File: src/rtl/ds_link_rx_if.sv
// DS-link receive-side bundle: the Data/Strobe pins and the decoded character outputs.
// The receiver drives the outputs through the master modport; the link controller uses slave.
interface ds_link_rx_if;
    logic       D_in;
    logic       S_in;
    logic [7:0] rx_data;
    logic       rx_data_valid;
    logic       rx_eop;
    logic       rx_eep;
    logic       rx_fct;
    logic       rx_null;
    logic       link_up;
    logic       err_parity;
    logic       err_esc;
    logic       err_disc;

    modport master (
        input  D_in, S_in,
        output rx_data, rx_data_valid, rx_eop, rx_eep, rx_fct, rx_null,
        output link_up, err_parity, err_esc, err_disc
    );

    modport slave (
        output D_in, S_in,
        input  rx_data, rx_data_valid, rx_eop, rx_eep, rx_fct, rx_null,
        input  link_up, err_parity, err_esc, err_disc
    );
endinterface

File: src/rtl/ds_link_rx.sv
// IEEE1355 DS-link character receiver: recovers bits from D^S transitions, locks on NULL,
// decodes data/control characters and flags parity, escape and disconnect errors.
module ds_link_rx #(
    parameter bit G_LINK_PARITY_IS_ODD = 1'b1,
    parameter int G_DISC_CYCLES        = 85
) (
    input logic          CLK100MHZ,
    input logic          rst,
    ds_link_rx_if.master link
);
    localparam int              C_CW        = $clog2(G_DISC_CYCLES + 1);
    localparam logic [C_CW-1:0] C_DISC_LAST = C_CW'(G_DISC_CYCLES - 1);
    localparam logic [6:0]      C_NULL_TAIL = {3'b111, ~G_LINK_PARITY_IS_ODD, 3'b100};

    typedef enum logic [1:0] {
        ST_HUNT     = 2'd0,
        ST_RUN      = 2'd1,
        ST_ESC_WAIT = 2'd2
    } state_t;

    function automatic logic f_parity_ok(input logic prev_par, input logic p, input logic f);
        return (prev_par ^ p ^ f) == G_LINK_PARITY_IS_ODD;
    endfunction

    logic       r_d1, r_d2, r_s1, r_s2, r_x_prev;
    logic       r_evt, r_bit;
    state_t     r_state, w_state_n;
    logic [6:0] r_hunt, w_hunt_n;
    logic [9:0] r_char, w_char_n, w_cur;
    logic [3:0] r_bit_cnt, w_bit_cnt_n;
    logic       r_prev_par, w_prev_par_n;
    logic [C_CW-1:0] r_disc_cnt;
    logic       r_armed;
    logic       w_x, w_done, w_par_ok, w_char_par, w_disc_hit;
    logic [1:0] w_ctrl;

    logic [7:0] r_rx_data, w_rx_data_n;
    logic       r_rx_data_valid, r_rx_eop, r_rx_eep, r_rx_fct, r_rx_null, r_link_up;
    logic       r_err_parity, r_err_esc, r_err_disc;
    logic       w_rx_data_valid_n, w_rx_eop_n, w_rx_eep_n, w_rx_fct_n, w_rx_null_n, w_link_up_n;
    logic       w_err_parity_n, w_err_esc_n, w_err_disc_n;

    assign w_x        = r_d2 ^ r_s2;
    assign w_disc_hit = r_armed && !r_evt && (r_disc_cnt == C_DISC_LAST);

    // Synchronizers and previous-x register run freely so reset never fakes a bit event.
    always_ff @(posedge CLK100MHZ) begin
        r_d1     <= link.D_in;
        r_d2     <= r_d1;
        r_s1     <= link.S_in;
        r_s2     <= r_s1;
        r_x_prev <= w_x;
    end

    // Registered bit event; the character logic consumes it one cycle later.
    always_ff @(posedge CLK100MHZ) begin
        if (rst) begin
            r_evt <= 1'b0;
            r_bit <= 1'b0;
        end else begin
            r_evt <= w_x ^ r_x_prev;
            r_bit <= r_d2;
        end
    end

    // Disconnect timer: cleared by bit events, armed by the first one, saturates on expiry.
    always_ff @(posedge CLK100MHZ) begin
        if (rst) begin
            r_disc_cnt <= '0;
            r_armed    <= 1'b0;
        end else if (r_evt) begin
            r_disc_cnt <= '0;
            r_armed    <= 1'b1;
        end else if (r_armed) begin
            r_disc_cnt <= r_disc_cnt + C_CW'(1);
            r_armed    <= (r_disc_cnt != C_DISC_LAST);
        end else begin
            r_disc_cnt <= r_disc_cnt;
            r_armed    <= 1'b0;
        end
    end

    // Next-state and output decode for character assembly.
    always_comb begin
        w_state_n         = r_state;
        w_hunt_n          = r_hunt;
        w_char_n          = r_char;
        w_bit_cnt_n       = r_bit_cnt;
        w_prev_par_n      = r_prev_par;
        w_rx_data_n       = r_rx_data;
        w_link_up_n       = r_link_up;
        w_rx_data_valid_n = 1'b0;
        w_rx_eop_n        = 1'b0;
        w_rx_eep_n        = 1'b0;
        w_rx_fct_n        = 1'b0;
        w_rx_null_n       = 1'b0;
        w_err_parity_n    = 1'b0;
        w_err_esc_n       = 1'b0;
        w_err_disc_n      = 1'b0;

        w_cur            = r_char;
        w_cur[r_bit_cnt] = r_bit;
        w_done     = (r_bit_cnt == 4'd9) || ((r_bit_cnt == 4'd3) && w_cur[1]);
        w_par_ok   = f_parity_ok(r_prev_par, w_cur[0], w_cur[1]);
        w_ctrl     = {w_cur[2], w_cur[3]};
        w_char_par = w_cur[1] ? ^w_ctrl : ^w_cur[9:2];

        case (r_state)
            ST_HUNT: begin
                if (r_evt) begin
                    w_hunt_n = {r_hunt[5:0], r_bit};
                    if (w_hunt_n == C_NULL_TAIL) begin
                        w_rx_null_n  = 1'b1;
                        w_link_up_n  = 1'b1;
                        w_state_n    = ST_RUN;
                        w_hunt_n     = 7'd0;
                        w_char_n     = 10'd0;
                        w_bit_cnt_n  = 4'd0;
                        w_prev_par_n = 1'b0;
                    end else begin
                        w_state_n = ST_HUNT;
                    end
                end else begin
                    w_state_n = ST_HUNT;
                end
            end
            ST_RUN, ST_ESC_WAIT: begin
                if (r_evt && !w_done) begin
                    w_char_n    = w_cur;
                    w_bit_cnt_n = r_bit_cnt + 4'd1;
                end else if (r_evt) begin
                    w_char_n    = 10'd0;
                    w_bit_cnt_n = 4'd0;
                    if (!w_par_ok) begin
                        w_err_parity_n = 1'b1;
                        w_link_up_n    = 1'b0;
                        w_state_n      = ST_HUNT;
                        w_hunt_n       = 7'd0;
                    end else if (r_state == ST_ESC_WAIT) begin
                        w_prev_par_n = w_char_par;
                        if (w_cur[1] && (w_ctrl == 2'b00)) begin
                            w_rx_null_n = 1'b1;
                            w_state_n   = ST_RUN;
                        end else begin
                            w_err_esc_n = 1'b1;
                            w_link_up_n = 1'b0;
                            w_state_n   = ST_HUNT;
                            w_hunt_n    = 7'd0;
                        end
                    end else if (!w_cur[1]) begin
                        w_prev_par_n      = w_char_par;
                        w_rx_data_n       = w_cur[9:2];
                        w_rx_data_valid_n = 1'b1;
                    end else begin
                        w_prev_par_n = w_char_par;
                        case (w_ctrl)
                            2'b00:   w_rx_fct_n = 1'b1;
                            2'b01:   w_rx_eop_n = 1'b1;
                            2'b10:   w_rx_eep_n = 1'b1;
                            2'b11:   w_state_n  = ST_ESC_WAIT;
                            default: w_state_n  = ST_HUNT;
                        endcase
                    end
                end else begin
                    w_state_n = r_state;
                end
            end
            default: begin
                w_state_n = ST_HUNT;
                w_hunt_n  = 7'd0;
            end
        endcase

        // A disconnect overrides anything decoded in the same cycle.
        if (w_disc_hit) begin
            w_err_disc_n      = 1'b1;
            w_err_parity_n    = 1'b0;
            w_err_esc_n       = 1'b0;
            w_rx_data_valid_n = 1'b0;
            w_rx_eop_n        = 1'b0;
            w_rx_eep_n        = 1'b0;
            w_rx_fct_n        = 1'b0;
            w_rx_null_n       = 1'b0;
            w_link_up_n       = 1'b0;
            w_state_n         = ST_HUNT;
            w_hunt_n          = 7'd0;
            w_char_n          = 10'd0;
            w_bit_cnt_n       = 4'd0;
        end else begin
            w_err_disc_n = 1'b0;
        end
    end

    // Character state and registered outputs.
    always_ff @(posedge CLK100MHZ) begin
        if (rst) begin
            r_state         <= ST_HUNT;
            r_hunt          <= 7'd0;
            r_char          <= 10'd0;
            r_bit_cnt       <= 4'd0;
            r_prev_par      <= 1'b0;
            r_rx_data       <= 8'h00;
            r_rx_data_valid <= 1'b0;
            r_rx_eop        <= 1'b0;
            r_rx_eep        <= 1'b0;
            r_rx_fct        <= 1'b0;
            r_rx_null       <= 1'b0;
            r_link_up       <= 1'b0;
            r_err_parity    <= 1'b0;
            r_err_esc       <= 1'b0;
            r_err_disc      <= 1'b0;
        end else begin
            r_state         <= w_state_n;
            r_hunt          <= w_hunt_n;
            r_char          <= w_char_n;
            r_bit_cnt       <= w_bit_cnt_n;
            r_prev_par      <= w_prev_par_n;
            r_rx_data       <= w_rx_data_n;
            r_rx_data_valid <= w_rx_data_valid_n;
            r_rx_eop        <= w_rx_eop_n;
            r_rx_eep        <= w_rx_eep_n;
            r_rx_fct        <= w_rx_fct_n;
            r_rx_null       <= w_rx_null_n;
            r_link_up       <= w_link_up_n;
            r_err_parity    <= w_err_parity_n;
            r_err_esc       <= w_err_esc_n;
            r_err_disc      <= w_err_disc_n;
        end
    end

    assign link.rx_data       = r_rx_data;
    assign link.rx_data_valid = r_rx_data_valid;
    assign link.rx_eop        = r_rx_eop;
    assign link.rx_eep        = r_rx_eep;
    assign link.rx_fct        = r_rx_fct;
    assign link.rx_null       = r_rx_null;
    assign link.link_up       = r_link_up;
    assign link.err_parity    = r_err_parity;
    assign link.err_esc       = r_err_esc;
    assign link.err_disc      = r_err_disc;
endmodule
File: src/flat_wrapper.sv
// flat-port wrapper written by rule: the top's interface ports become plain ports
module ds_link_rx_flat 
#(
    parameter bit G_LINK_PARITY_IS_ODD = 1'b1,
    parameter int G_DISC_CYCLES        = 85
)
  (CLK100MHZ, rst, link_D_in, link_S_in, link_rx_data, link_rx_data_valid, link_rx_eop, link_rx_eep, link_rx_fct, link_rx_null, link_link_up, link_err_parity, link_err_esc, link_err_disc);
  ds_link_rx_if link_i ();
  input logic CLK100MHZ;
  input logic rst;
  input wire logic [$bits(link_i.D_in)-1:0] link_D_in;
  input wire logic [$bits(link_i.S_in)-1:0] link_S_in;
  output wire logic [$bits(link_i.rx_data)-1:0] link_rx_data;
  output wire logic [$bits(link_i.rx_data_valid)-1:0] link_rx_data_valid;
  output wire logic [$bits(link_i.rx_eop)-1:0] link_rx_eop;
  output wire logic [$bits(link_i.rx_eep)-1:0] link_rx_eep;
  output wire logic [$bits(link_i.rx_fct)-1:0] link_rx_fct;
  output wire logic [$bits(link_i.rx_null)-1:0] link_rx_null;
  output wire logic [$bits(link_i.link_up)-1:0] link_link_up;
  output wire logic [$bits(link_i.err_parity)-1:0] link_err_parity;
  output wire logic [$bits(link_i.err_esc)-1:0] link_err_esc;
  output wire logic [$bits(link_i.err_disc)-1:0] link_err_disc;
  assign link_i.D_in = link_D_in;
  assign link_i.S_in = link_S_in;
  assign link_rx_data = link_i.rx_data;
  assign link_rx_data_valid = link_i.rx_data_valid;
  assign link_rx_eop = link_i.rx_eop;
  assign link_rx_eep = link_i.rx_eep;
  assign link_rx_fct = link_i.rx_fct;
  assign link_rx_null = link_i.rx_null;
  assign link_link_up = link_i.link_up;
  assign link_err_parity = link_i.err_parity;
  assign link_err_esc = link_i.err_esc;
  assign link_err_disc = link_i.err_disc;
  ds_link_rx #(.G_LINK_PARITY_IS_ODD(G_LINK_PARITY_IS_ODD), .G_DISC_CYCLES(G_DISC_CYCLES)) u_core (.CLK100MHZ(CLK100MHZ), .rst(rst), .link(link_i));
endmodule
File: config.mk
export PLATFORM = asap7
export DESIGN_NAME = ds_link_rx_flat
export DESIGN_NICKNAME = d
export VERILOG_FILES = /design/src/rtl/ds_link_rx_if.sv /design/src/rtl/ds_link_rx.sv /design/src/flat_wrapper.sv
export SDC_FILE = /design/constraint.sdc
export NUM_CORES = 1
export LEC_CHECK = 0
export BUFFER_PORTS_ARGS = -buffer_cell BUFx3_ASAP7_75t_R
export CORE_AREA = 1 1 9.9 10.1
export CORNER = TC
export DETAILED_ROUTE_END_ITERATION = 8
export DIE_AREA = 0 0 10.9 11.1
export PLACE_DENSITY_LB_ADDON = 0.1
export SLEW_MARGIN = 20
export SYNTH_ARGS = -nofsm -noshare
export SYNTH_HDL_FRONTEND = slang
export SYNTH_SLANG_ARGS = --single-unit
File: constraint.sdc
# times in ps, capacitances in fF
create_clock -name CLK100MHZ -period 1042 [get_ports CLK100MHZ]
set_input_delay 156.3 -clock CLK100MHZ [delete_from_list [all_inputs] [get_ports CLK100MHZ]]
set_output_delay 156.3 -clock CLK100MHZ [all_outputs]
set_load 5 [all_outputs]
Yosys cells after proc, flatten, opt, wreduce, memory -nomap -nowiden
Cells that the tools add are included.

cells by class
  bitwise logic cells = 10
  eq/ne operators = 20
  $add $sub $neg = 2
  reduce and logical (&&, ||, !) cells = 27
  mux-type cells = 63
  magnitude comparators = 2

operators with widths
  operator               count
  $mux W6                7
  $mux W10               4
  $mux W1                33
  $pmux W10 S2           1
  $mux W4                4
  $eq A7 B7 Y1 const B   2
  $reduce_or A7 Y1       2
  $mux W2                6
  $pmux W6 S2            1
  $reduce_and A6 Y1      2
  $bwmux W10             1
  $ne A2 B1 Y1 const B   4
  $pmux W4 S2            1
  $reduce_and A4 Y1      2
  $reduce_or A8 Y1       1
  $reduce_xor A8 Y1      1
  $add A7 B1 Y7 const B  1
  $ne A7 B7 Y1 const B   1
  $reduce_and A7 Y1      1
  $eq A2 B2 Y1 const B   3
  $logic_and A1 B1 Y1    6
  $ne A3 B3 Y1 const B   2
  $not A1 Y1             6
  $pmux W1 S2            3
  other kinds (21)       29

storage, ports and cells
  output and inout port bits = 17
  bits in registers = 55
  logic and storage cells = 148
  bits of input ports = 4

Logic depth before layout (Yosys ltp)
Gate-level depths: netlist of run 1.

  depth in word-level cells = 13
  gate-level depth with buffers = 10
  mapped depth without buffers = 8

Worst setup path before layout of run 1
Ideal clock, no wire load.

  path kind = reg-to-reg
  start point = register u_core.r_bit_cnt[3]
  end point = register u_core.r_prev_par
  setup slack = 702.5 ps
  cell stages (with the launch flop) = 10
  clock period less this slack = 339.5 ps
  buffers on the path = 1
  data required time = 1022.7 ps
  arrival time = 320.2 ps
  path through = DFFHQNx1 > BUFx6f > INVx2 > OR4x1 > AO21x1 > XOR2x2 > XNOR2x2 > XNOR2x2 > AND4x1 > AO211x2

on the way
  word-level cells in the longest chain between the ends = 11
  elaborated cells on any way between the ends = 24
  those cells by class = order compare: 2; eq/ne: 4; mux: 8; bitwise: 2; reduce/logical: 8

RTL lines
  what                                                                       line                                  source
  start: declaration                                                         ds_link_rx.sv:30                      logic [3:0] r_bit_cnt, w_bit_cnt_n;
  start signal: assignment                                                   ds_link_rx.sv:216                     r_bit_cnt <= w_bit_cnt_n;
  $lt A4 B5 Y1 (not written as such) / $ge A4 B1 Y1 (equally long branches)  ds_link_rx.sv:102                     w_cur[r_bit_cnt] = r_bit;
  $logic_and A1 B1 Y1 (not written as such)                                  ds_link_rx.sv:102
  $mux W1 (not written as such)                                              ds_link_rx.sv:102
  $demux W1 S4                                                               ds_link_rx.sv:102
  $bwmux W10                                                                 ds_link_rx.sv:102
  $reduce_xor A8 Y1, or another cell as far along                            ds_link_rx.sv:106                     w_char_par = w_cur[1] ? ^w_ctrl : ^w_cur[9:2];
  $mux W1 / $logic_or A1 B1 Y1 (equally long branches)                       ds_link_rx.sv:106, ds_link_rx.sv:103
  $mux W1 / $logic_not A1 Y1 (equally long branches)                         ds_link_rx.sv:134, ds_link_rx.sv:128
  $mux W1 / $logic_and A1 B1 Y1 (equally long branches)                      ds_link_rx.sv:131, ds_link_rx.sv:128
  $mux W1 / $ne A2 B2 Y1 (equally long branches)                             --
  $pmux W1 S2 / $reduce_and A6 Y1 (equally long branches)                    --
  end signal: assignment                                                     ds_link_rx.sv:217                     r_prev_par <= w_prev_par_n;
  end: declaration                                                           ds_link_rx.sv:31                      logic r_prev_par, w_prev_par_n;

Parallel ways exist; a longest one is shown, timed or not. The select of a mux whose other input is x is not followed.
A chain may end at the register's enable or synchronous reset.

Final worst setup path of run 1
  start point = register u_core.r_bit_cnt[1]
  end point = register u_core.r_hunt[1]

on the way
  word-level cells in the longest chain between the ends = 11
  elaborated cells on any way between the ends = 24
  those cells by class = order compare: 2; eq/ne: 5; mux: 7; bitwise: 2; reduce/logical: 8

RTL lines
  what                                                                       line                                  source
  $lt A4 B5 Y1 (not written as such) / $ge A4 B1 Y1 (equally long branches)  ds_link_rx.sv:102
  $logic_and A1 B1 Y1 (not written as such)                                  ds_link_rx.sv:102
  $mux W1 (not written as such)                                              ds_link_rx.sv:102
  $demux W1 S4                                                               ds_link_rx.sv:102
  $bwmux W10                                                                 ds_link_rx.sv:102
  $xor A1 B1 Y1 / $logic_and A1 B1 Y1 (equally long branches)                ds_link_rx.sv:22, ds_link_rx.sv:103
  $xor A1 B1 Y1 / $logic_or A1 B1 Y1 (equally long branches)                 ds_link_rx.sv:22, ds_link_rx.sv:103
  $mux W6 / $logic_not A1 Y1 (equally long branches)                         ds_link_rx.sv:134, ds_link_rx.sv:128
  $mux W6 / $logic_and A1 B1 Y1 (equally long branches)                      ds_link_rx.sv:131, ds_link_rx.sv:128
  $mux W6 / $ne A2 B2 Y1 (equally long branches)                             --
  $pmux W6 S2 / $reduce_and A5 Y1 (equally long branches)                    --
  end signal: assignment                                                     ds_link_rx.sv:214                     r_hunt <= w_hunt_n;
  end: declaration                                                           ds_link_rx.sv:28                      logic [6:0] r_hunt, w_hunt_n;

Parallel ways exist; a longest one is shown, timed or not. The select of a mux whose other input is x is not followed.

==> results of run 1 <==
==> how the worst min path moves through the flow <==
stage | cells past startpoint | slack [ps] | to
after detailed placement | 1 | 43 | u_core.r_s2
after floorplan | 1 | 42 | u_core.r_d2
after CTS | 1 | 41 | u_core.r_s2
after global placement | 1 | 43 | u_core.r_s2
final | 1 | 41 | u_core.r_s2
after global routing | 1 | 44 | u_core.r_d2
==> kinds of logic (layout without fill, tap and decap cells) <==
kind of cell / after synthesis / after routing / synth area share [%]
buf+inv: 57 / 71 / 8.29
compound gates: 61 / 61 / 17.9
xor+xnor: 11 / 11 / 4.36
simple gates: 124 / 124 / 29.8
flops: 55 / 55 / 39.7
==> cell usage in the layout, fill, tap and decap left out, drive strengths merged, types with 2 or more instances in the layout <==
master	instances
AND3	21
NAND2	17
BUF	26
XOR2	4
INV	44
OR5	2
NOR2	16
OR2	9
AO22	3
AND5	7
OAI22	7
AOI211	2
DFFHQN	55
OR4	7
AO21	11
XNOR2	7
OAI21	3
OA211	11
AND2	23
OR3	12
AND4	8
OA21	14
AOI21	6
==> registers in the layout, summed over array words and instances (netlist names), 2 cells and up <==
name                 count
u_core.r_bit_cnt         4
u_core.r_hunt            6
u_core.r_disc_cnt        7
u_core.r_char           10
u_core.link.rx_data      8
u_core.r_state           2
==> power by group through the flow <==
stage / clock network [mW] / registers, mW / logic [mW]
final: 0.0365 / 0.0643 / 0.00519
after floorplan: 0 / 0.0665 / 0.00569
after global placement: 0 / 0.0672 / 0.00516
after detailed placement: 0 / 0.0672 / 0.00520
after CTS: 0.0372 / 0.0644 / 0.00522
after global routing: 0.0388 / 0.0645 / 0.00552
==> layout make-up <==
| cell class | instances | area (um2) | share of cell area, % |
|---|---|---|---|
| Multi-Input combinational cell | 196 | 21.1 | 47.9 |
| Clock buffer | 6 | 0.802 | 1.83 |
| Timing Repair Buffer | 20 | 1.75 | 3.98 |
| Tap cell | 66 | 1.92 | 4.38 |
| Inverter | 43 | 1.95 | 4.45 |
| Sequential cell | 55 | 16.0 | 36.5 |
| Clock inverter | 2 | 0.394 | 0.896 |
==> layer usage <==
| metal | track usage, % | vias to the layer above |
|---|---|---|
| M1 | - | 1074 |
| M2 | 15.0 | 1354 |
| M3 | 13.8 | 96 |
| M4 | 1.81 | 18 |
| M5 | 1.84 | 0 |
| M6 | 0 | 0 |
| M7 | 0 | - |
==> stage by stage <==
stage	area (um2)	utilization (%)	power, mW
floorplan	40.4	-	0.0722
global placement	42.7	54.1	0.0724
detailed placement	42.7	54.1	0.0724
CTS	43.9	55.7	0.107
global route	43.9	55.7	0.109
finish	43.9	55.7	0.106
==> results by stage, run 1 <==
Status:
- The flow ran to the end, and the final reports show no timing, DRC or antenna violations.

Setup path:
- The maximum fanout encountered on the critical timing path is 12.
- The minimum setup slack among reg-to-reg paths is 608 ps.
- The launch instance of the worst register-to-register path is u_core.r_bit_cnt[1].
- The number of buffer and inverter instances along the worst setup path is 1.
- The largest incremental delay on the critical path is between 100 and 150 ps.
- Data on the critical path is required at its endpoint by around 1100 ps.
- The number of stages on the worst setup path is 8.
- The signal on the critical path passes through INVx1, OR3x1, AO21x2, AND3x2, OR2x2, AOI221x1, AND4x1, OA21x2.
- The critical path arrival is roughly 480 ps.
- The kind of end point of the critical path is a flip-flop.
- The highest-delay cell along the critical path is DFFHQNx1.
- The critical path class is reg -> reg.
- The terminus of the critical flop-to-flop path is u_core.r_hunt[1].
- The critical path startpoint is u_core.r_bit_cnt[1].
- The timing endpoint of the critical path is u_core.r_hunt[1].
- For the worst flop-to-flop path, the logic depth is 8.
- The category of the worst setup path launch point is a flip-flop.
- The cell family contributing the most delay on the critical path is simple AND/OR/NAND/NOR gates.

GRT:
- The first global-routing pass estimated approximately 1100 um of wire.
- Global routing consumed, over all layers together, roughly 6.7% of the routing resources.
- Entering global routing, the biggest net connects 23 pins.
- The via count of the first global-routing pass was about 2400.
- After global routing the overflow that remains totals 0.

Cells and area:
- The number of diodes is 0.
- The signed area change from the synthesized netlist to the final layout is 8.58%.
- The number of fillers in the final layout is 423.
- The post-route netlist has 33.5% of its cells at a drive strength greater than 1.
- The number of non-filler instances in the completed layout is 388.
- The post-layout net count is around 330.

Synth:
- In the synthesized netlist the dominant register cell turns out to be DFFHQNx1.
- The synthesized area per cell is between 0.1 and 0.15 um2.
- After synthesis the cells add up to a little over 40 um2.
- The share of the yosys chip area belonging to registers is between 30% and 40%.
- The number of flip-flops and latches in the synthesized netlist is 55.
- The count of synthesis-stage warnings from yosys is 1.
- DFFHQNx1 takes more of the synthesized area than any other cell.
- The synthesized netlist net count is 312.
- For this run, asynchronously set or reset flops after synthesis account for 0%.
- The number of different library cells in the post-synthesis netlist is 37.
- The most frequent cell after synthesis is DFFHQNx1.
- The synthesized design devotes to its leading area cell type between 30 and 40% of total area.
- Synthesis produced a netlist whose cell count is between 300 and 400.
- Ranked by instance count, the synthesized netlist is headed by 55 x DFFHQNx1, 40 x INVx1, 23 x AND2x2.
- Sorting the synthesized cells by area gives the leading types as DFFHQNx1 40%, AND2x2 5.0%, INVx1 4.3%.

Detailed routing:
- After detailed routing, the M4 layer carries ~37 um of wire.
- The routed length on M2 is 272 um.
- The wire length per cell is 1.65 um.
- The count of nets left with antenna violations once routing finished came out at 0.
- After the first detailed-routing iteration, the DRC count stood at 85.
- In this run the top signal layer used is M5.
- The first TritonRoute pass finished after 4 iterations.
- The final wirelength is 640 um.
- In the detailed route, the total length drawn on M3 is roughly 320 um.
- The routed layout has about 2500 vias.
- For this run, design rule violations remaining after detail routing come to 0.
- Using the TritonRoute via totals, the vias-per-cell ratio works out to approximately 6.6.

Timing:
- The achievable clock frequency is around 2.3 GHz.
- The aggregate negative setup slack is 0 ps.
- The worst path setup slack after routing is ~610 ps.
- Setup violations remaining at the end of the flow were counted as 0.
- The number of slew-limit violations in the final report came to 0.
- On the final layout, the worst clock skew is approximately 7.2 ps.
- Setup repair after global routing left no endpoint under its margin.
- The worst slew slack as a fraction of its limit is 53.2%.
- The clock period could shrink to between 400 and 500 ps.
- The final period utilization is about two fifths.
- At the pin with the least slew margin, the transition time is between 100 and 150 ps.
- The number of hold violations in the final report is 0.
- The worst hold slack is 41.2 ps.

Worst hold path:
- The worst hold path begins at u_core.r_s1.
- The tightest min-delay check is of the reg -> reg type.

Power and ir drop:
- In this run the static leakage power is 42.6 nW.
- Cell internal power was estimated by the tool at 0.0808 mW.
- Across the VDD grid, the largest voltage drop is a little under 0.0008 V.
- The power share of the sequential group is 60.7%.
- Summed over all nets, the switching power comes to between 0.02 and 0.03 mW.
- The fraction of power consumed by the clock network is 34.4%.
- In this run, the combinational gates consume under 10% of the power.
- Power spread over the standard cell area amounts to roughly 2400 nW/um2.
- The share of total power consumed by net switching is 23.8%.

Placement:
- The number of input and output port buffers inserted is 20.
- Summed over all nets, the half-perimeter wirelength after detailed placement is ~460 um.
- The global placement routability congestion is about 0.53.
- Including well taps, the total number of placed cells is 380.
- Prior to clock tree synthesis, the placed netlist has a worst setup slack of 617 ps.

Clock network:
- The number of instances resized during post-cts repair is 0.
- Buffers inserted to repair hold after CTS numbered 0.
- The clock tree from TritonCTS is built.
- The root buffer selected by CTS is BUFx2.
- The H-tree level count is 2.
- The post-CTS setup buffer count is 0.
- CTS saw 55 sinks.
- The clock reaches the later pin of the worst-skew pair after 61 ps.
- The clock-pin slew of the registers on the worst-case setup and hold paths is between 50 and 60 ps.
- Buffers inserted during clock tree synthesis total 5.
- In this run the deepest clock path goes through 2 buffers.

Floorplan:
- The area of the placeable core is around 80 um2.
- The number of placement rows is 33.
- The area enclosed by the die boundary is 121 um2.
- The effective utilization at floorplan is between 50% and 60%.
- The floorplan step set the die width to around 11 um.
- The die span in y is roughly 11 um.
- 21 I/O pins were placed.

Job:
- The max-capacitance violation count is 0.
No activity file was read; power rests on OpenSTA's default activity.
==> run 2: changes to the inputs <==
clock period = 420 ps   (was 1042 ps; I/O delays follow)
==> run 2 against run 1 <==
Effect of this change: non-clock buffer count is 7 higher; clock skew shrank 0.62 ps; total power up 140%; sequential power increased by 150%; worst setup slack got worse by 570 ps; design area up 0.60%; critical endpoint unchanged; largest cell class unchanged; largest power group unchanged.
==> results by stage, run 2 (synthesis gave the netlist of run 1 again) <==
Status:
- The run finished with clean final reports.

Power and ir drop:
- The areal power density over the cells is roughly 5900 nW/um2.
- IR analysis of the VDD net gives a maximum drop of 0.00210 V.
- The total power draw is ~0.26 mW.
- The static leakage power is ~43 nW.

Cells and area:
- Leaving out fill and tap cells, the most frequent cells in the layout are 55 x DFFHQNx1, 40 x INVx1, 25 x BUFx3.
- The number of non-filler instances in the completed layout is just under 400.
- 0 antenna diodes ended up in the layout.
- The most frequent standard cell in the layout excluding fill and tap cells is DFFHQNx1.
- Relative to the synthesized area, the layout overhead comes to 9.23%.
- The area occupied by registers is roughly 16 um2.
- The post-layout net count is between 300 and 400.
- Once layout is complete, the utilization of the core stands at a little under three fifths.
- In the final layout, the share of cells above drive strength 1 is roughly a third.
- The area of the multi-input gates is 21.1 um2.
- The register with the most flip-flops in the layout has 10 of them.
- The register with the highest flop count is u_core.r_char.
- The number of fillers in the final layout is between 400 and 500.

GRT:
- Entering global routing, the biggest net connects 23 pins.
- Global routing finished with a remaining overflow of 0.
- The via count of the first global-routing pass is between 2000 and 3000.
- Global routing used 6.97% of the available tracks.
- The first-pass GRT wire length is approximately 1100 um.

Setup path:
- The category of the worst setup path launch point is a flip-flop.
- The critical path required time is roughly 470 ps.
- Data arrives at the worst endpoint at approximately 430 ps.
- The kind of end point of the critical path is a flip-flop.
- The critical path class is reg -> reg.
- The maximum fanout encountered on the critical timing path is 12.

Floorplan:
- The floorplan die width is approximately 11 um.
- The die span in y is ~11 um.
- The number of ports placed on the die boundary is 21.
- Once the floorplan was initialized, standard cells occupied 51.3% of the core.
- The die covers ~120 um2.
- The area of the placeable core is roughly 79 um2.
- The initialized floorplan defines 33 standard-cell rows.

Detailed routing:
- In this run, the number of DRC markers left after iteration 0 of detailed routing was 64.
- Before antenna repair, the detailed router went through 3 iterations.
- The DRC violation count after routing is 0.
- After detailed routing, the number of vias per cell comes to 6.72.
- The vias after detailed routing is 2647.
- After detailed routing, the average wire length per cell comes to ~1.7 um.
- The final wirelength is ~670 um.
- The detail route stage leaves a number of antenna-violating nets equal to 0.

Timing:
- Setup repair after global routing left no endpoint under its margin.
- The number of hold violations in the final report was 0.
- Setup violations remaining at the end of the flow were counted as 0.
- The aggregate negative setup slack is 0 ps.
- The worst path uses 91.3% of the clock period.
- For the final database, setup skew stands at 6.61 ps.
- After layout, the minimum clock period comes to ~380 ps.
- The achievable clock frequency is between 2 and 3 GHz.
- The actual slew at the worst max-slew pin is around 150 ps.
- The worst slew slack as a fraction of its limit is between 50% and 60%.
- Across all hold checks on the routed design, the worst slack comes to ~11 ps.
- The number of slew-limit violations in the final report is 0.

Placement:
- Summed over all nets, the half-perimeter wirelength after detailed placement is between 400 and 500 um.
- The count of buffers added on input and output ports is 20.
- After detailed placement, the design holds a cell count of a little under 400.
- The global placement routability congestion is 0.548.

Clock network:
- TritonCTS built the clock tree.
- The clock latency of the later-clocked register in the worst-skew pair is between 60 and 70 ps.
- For this design, the sink count on the clock tree is 55.
- The number of buffers added by the clock tree synthesis step is 5.
- The H-tree level count is 2.
- After clock tree synthesis, the clock-pin slew on the worst setup and hold paths is around 49 ps.
- The number of gates resized after CTS was 0.
- Clock tree synthesis selected as its root buffer the cell BUFx2.
- The buffer levels on the longest clock path is 2.

Worst hold path:
- The path category of the worst min-delay check is in -> reg.

Job:
- The tool flagged a number of max-cap violations equal to 0.
## run 2: changes by cell type in the layout (fill, tap and decap cells not counted)
cell and change:
BUFx3 +5, CKINVDCx5p33 -1, BUFx2 +2
## run 2: critical path, stage by stage, from the launching register on
cell,delay (ps)
DFFHQNx1,104
NAND2x1,31
OR3x1,35
AO21x2,34
AND3x2,31
OR2x2,29
AOI221x1,16
BUFx3,33
AND4x1,34
OA21x2,22
## run 2: layout make-up
class,count,area share [%]
clock buffers,6,1.82
clock inverters,1,0.165
inverters,43,4.42
multi-input cells,196,47.7
flip-flops and latches,55,36.3
well taps,66,4.36
repair buffers,27,5.28
## run 2: path summary, 6_finish.rpt
check	from	endpoint	slack, ps	cells past startpoint
worst max-delay path	u_core.r_bit_cnt[2]	u_core.r_hunt[1]	36	9
worst min-delay path	link_S_in	u_core.r_s1	11	2
worst max register to register	u_core.r_bit_cnt[2]	u_core.r_hunt[1]	36	9
worst min register to register	u_core.r_d1	u_core.r_d2	41	1
## run 2: metrics by stage
step | instance area (um2) | setup slack (ps)
floorplan | 40.4 | 80.5
global placement | 43.2 | 43.6
detailed placement | 43.2 | 41.2
CTS | 44.2 | 36.9
finish | 44.2 | 36.4
global route | 44.2 | 21.8
## run 2: timing repair
item                                   CTS  global route
setup buffers                            0             0
setup endpoints to repair                0             0
hold buffers                             2             0
endpoints found under the hold margin    2             0
## run 2: report_power, final
part | total (mW) | internal, mW | leakage (nW) | switching (mW)
clock | 0.0858 | 0.0368 | 1.13 | 0.0490
combinational | 0.0161 | 0.00695 | 30.1 | 0.00914
sequential | 0.158 | 0.156 | 12.1 | 0.00205
## run 2: layer usage
| layer | track usage, % | routed length (um) |
|---|---|---|
| M7 | 0 | 0 |
| M6 | 0 | 0 |
| M5 | 2.29 | 19 |
| M4 | 1.77 | 37 |
| M3 | 14.0 | 327 |
| M2 | 15.7 | 281 |
==> run 3: changes to the inputs <==
CELL_PAD_IN_SITES_DETAIL_PLACEMENT = 1   (was not set)
CELL_PAD_IN_SITES_GLOBAL_PLACEMENT = 2   (was not set)
CORE_AREA = 1 1 11.2 11.4   (was 1 1 9.9 10.1)
DIE_AREA = 0 0 12.2 12.4   (was 0 0 10.9 11.1)
==> run 3 against run 2 <==
Effect of this change: maximum frequency grew 0.97%; worst hold slack worse by 3.9 ps; design area grew 1.4%; flip-flop and latch count did not move; clock skew grew 0.70 ps; count of clock-buffer cells in the layout unchanged; register-to-register slack better by 4 ps; die area rose by 25%; sequential share of layout area down 0.48 points.
==> results by stage, run 3 (synthesis gave the netlist of run 1 again) <==
GRT:
- Global routing used under 10% of the available tracks across all layers.
- The largest net degree at the start of global routing is 19.
- The first global-routing pass estimated approximately 1200 um of wire.
- The via count of the first global-routing pass is around 2600.
- Global routing finished with a remaining overflow of 0.

Timing:
- The achievable clock frequency is between 2 and 3 GHz.
- The aggregate negative setup slack is 0 ps.
- The number of failing setup endpoints in the final timing report is 0.
- The tightest hold path in the finished design has a slack of between 7 and 8 ps.
- The time the worst path needs with I/O delays and setup is 380 ps.
- Setup repair after global routing left no endpoint under its margin.
- The final period utilization is about nine tenths.
- The worst path setup slack after routing is 40.1 ps.
- The clock arrives with roughly 7.3 ps of skew.
- The number of hold violations in the final report came to 0.
- The number of slew-limit violations in the final report is 0.
- At the pin with the least slew margin, the transition time is 103 ps.
- The worst pin sits at a relative slew slack of between 60% and 70%.

Worst hold path:
- The tightest min-delay check is of the in -> reg type.
- The number of stages on the worst hold path is 2.
- The startpoint identified for the worst hold timing path is link_S_in.
- The end of the worst hold path is u_core.r_s1.

Setup path:
- Walking the worst path, the cells encountered are NAND2x1, OR3x1, AO21x2, AND3x2, OR2x2, AOI221x1, BUFx3, AND4x1, OA21x2.
- The largest incremental delay on the critical path is 99 ps.
- The number of buffers and inverters on the critical path is 1.
- On the critical path, the stage with the largest delay is an instance of DFFHQNx1.
- The worst setup path is captured at a flip-flop.
- The endpoint identified for the worst register-to-register timing path is u_core.r_hunt[1].
- The depth of the worst register-to-register path is 9.
- The critical path is of the reg -> reg type.
- The critical path arrival is around 430 ps.
- Along the worst path, the maximum fanout reaches 12.
- The category of the worst setup path launch point is a flip-flop.
- In this run the register-to-register setup slack is 40 ps.
- STA puts the critical path data required time at between 400 and 500 ps.
- On the critical path the largest part of the delay comes from simple AND/OR/NAND/NOR gates.
- The startpoint identified for the worst register-to-register timing path is u_core.r_bit_cnt[3].

Floorplan:
- The die covers between 150 and 200 um2.
- The floorplan die width is ~12 um.
- The area of the placeable core is 104 um2.
- The initial utilization of the core area, before any placement, comes to 38.8%.
- The die is ~12 um tall.
- Pin placement for this block handled 21 I/O pins.
- The floorplan has 38 rows.

Detailed routing:
- The first detailed-routing pass took 2 iterations.
- The vias after detailed routing is ~2600.
- After detailed routing, the average wire length per cell comes to 1.84 um.
- The DRC violation count after routing is 0.
- The count of routing violations after the opening detailed-route iteration is between 80 and 90.
- The routed via count divided by cell count is approximately 6.4.
- The final wirelength is about 750 um.
- The detail route stage leaves a number of antenna-violating nets equal to 0.

Cells and area:
- The signed area change from the synthesized netlist to the final layout is 10.7%.
- The post-layout net count is roughly 340.
- Leaving out fill and tap cells, the most frequent cell in the layout is DFFHQNx1.
- The final standard cell utilization of the core is a little over two fifths.
- The share of layout cells above drive strength 1 is a little over a third.
- u_core.r_char holds more flip-flops than any other register.
- The total non-filler cell area in the finished layout is approximately 45 um2.
- The number of fillers in the final layout is about 670.
- The number of flip-flops under the largest register name is 10.
- The repair_antennas step left the layout with diodes totalling 0.
- In the layout the commonest cells are 55 x DFFHQNx1, 40 x INVx1, 28 x BUFx3.

Placement:
- The worst slack after detailed placement is approximately 44 ps.
- Summing all placed instances gives a cell area of about 44 um2.
- The global placement routability congestion is 0.529.
- The number of input and output port buffers inserted is 20.
- Detailed placement ended at an HPWL of about 550 um.

Clock network:
- The H-tree level count is 2.
- Counting the buffers created by CTS gives 5.
- After clock tree synthesis, the clock-pin slew on the worst setup and hold paths is between 50 and 60 ps.
- The buffer levels on the longest clock path is 2.
- The root buffer selected by CTS is BUFx2.
- The clock tree from TritonCTS is built.
- The clock latency of the later-clocked register in the worst-skew pair is 63 ps.
- The number of gates resized after CTS was 0.
- The number of clock sinks seen by CTS is 55.

Power and ir drop:
- The areal power density over the cells is between 5000 and 6000 nW/um2.
- The worst vdd rail ir drop is roughly 0.0018 V.
- Summed over all cells, the static leakage comes to between 40 and 50 nW.

Status:
- The flow ran to the end, and the final reports show no timing, DRC or antenna violations.

Job:
- The max-capacitance violation count is 0.
## run 3: worst register-to-register path, stage delays in order, from the launching register on
cell      delay, ps
DFFHQNx1         99
NAND2x1          33
OR3x1            35
AO21x2           34
AND3x2           31
OR2x2            30
AOI221x1         17
BUFx3            34
AND4x1           36
OA21x2           22
## run 3: final cells by class
type / count / area [um2] / area share [%]
Multi-Input combinational cell: 196 / 21.1 / 47.0
Sequential cell: 55 / 16.0 / 35.8
Timing Repair Buffer: 30 / 2.60 / 5.80
Tap cell: 76 / 2.22 / 4.95
Inverter: 43 / 1.95 / 4.36
Clock buffer: 6 / 0.481 / 1.07
Clock inverter: 2 / 0.437 / 0.977
## run 3: repair_timing
action	in CTS	in global routing
hold endpoints to repair	2	0
setup buffers	0	0
hold buffers	2	0
## run 3: stage by stage
stage	power, mW	cells
2_1_floorplan	0.179	308
3_3_place_gp	0.181	398
3_5_place_dp	0.182	398
4_1_cts	0.252	408
5_1_grt	0.257	408
6_report	0.249	408
## run 3: worst max path at each step
stage	endpoint	from	depth (start not counted)
after floorplan	u_core.r_prev_par	u_core.r_bit_cnt[3]	9
after global placement	u_core.r_prev_par	u_core.r_bit_cnt[3]	8
after detailed placement	u_core.r_hunt[1]	u_core.r_bit_cnt[3]	9
after CTS	u_core.r_hunt[1]	u_core.r_bit_cnt[3]	9
after global routing	u_core.r_prev_par	u_core.r_bit_cnt[3]	8
final	u_core.r_hunt[1]	u_core.r_bit_cnt[3]	9
## run 3: layer usage
layer / routed length [um] / vias to the layer above / share of wire [%] / GRT usage, %
M1: - / 1093 / - / -
M2: 332 / 1430 / 44 / 14.6
M3: 363 / 81 / 48 / 13.1
M4: 36 / 18 / 4.8 / 1.50
M5: 18 / 0 / 2.4 / 1.85
M6: 0 / 0 / 0 / 0
M7: 0 / - / 0 / 0
## run 3: power by group
group / switching (mW) / total (mW) / internal, mW
Combinational: 0.00868 / 0.0158 / 0.00712
Clock: 0.0541 / 0.0745 / 0.0204
Sequential: 0.00272 / 0.159 / 0.156
Total: 0.0655 / 0.249 / 0.183
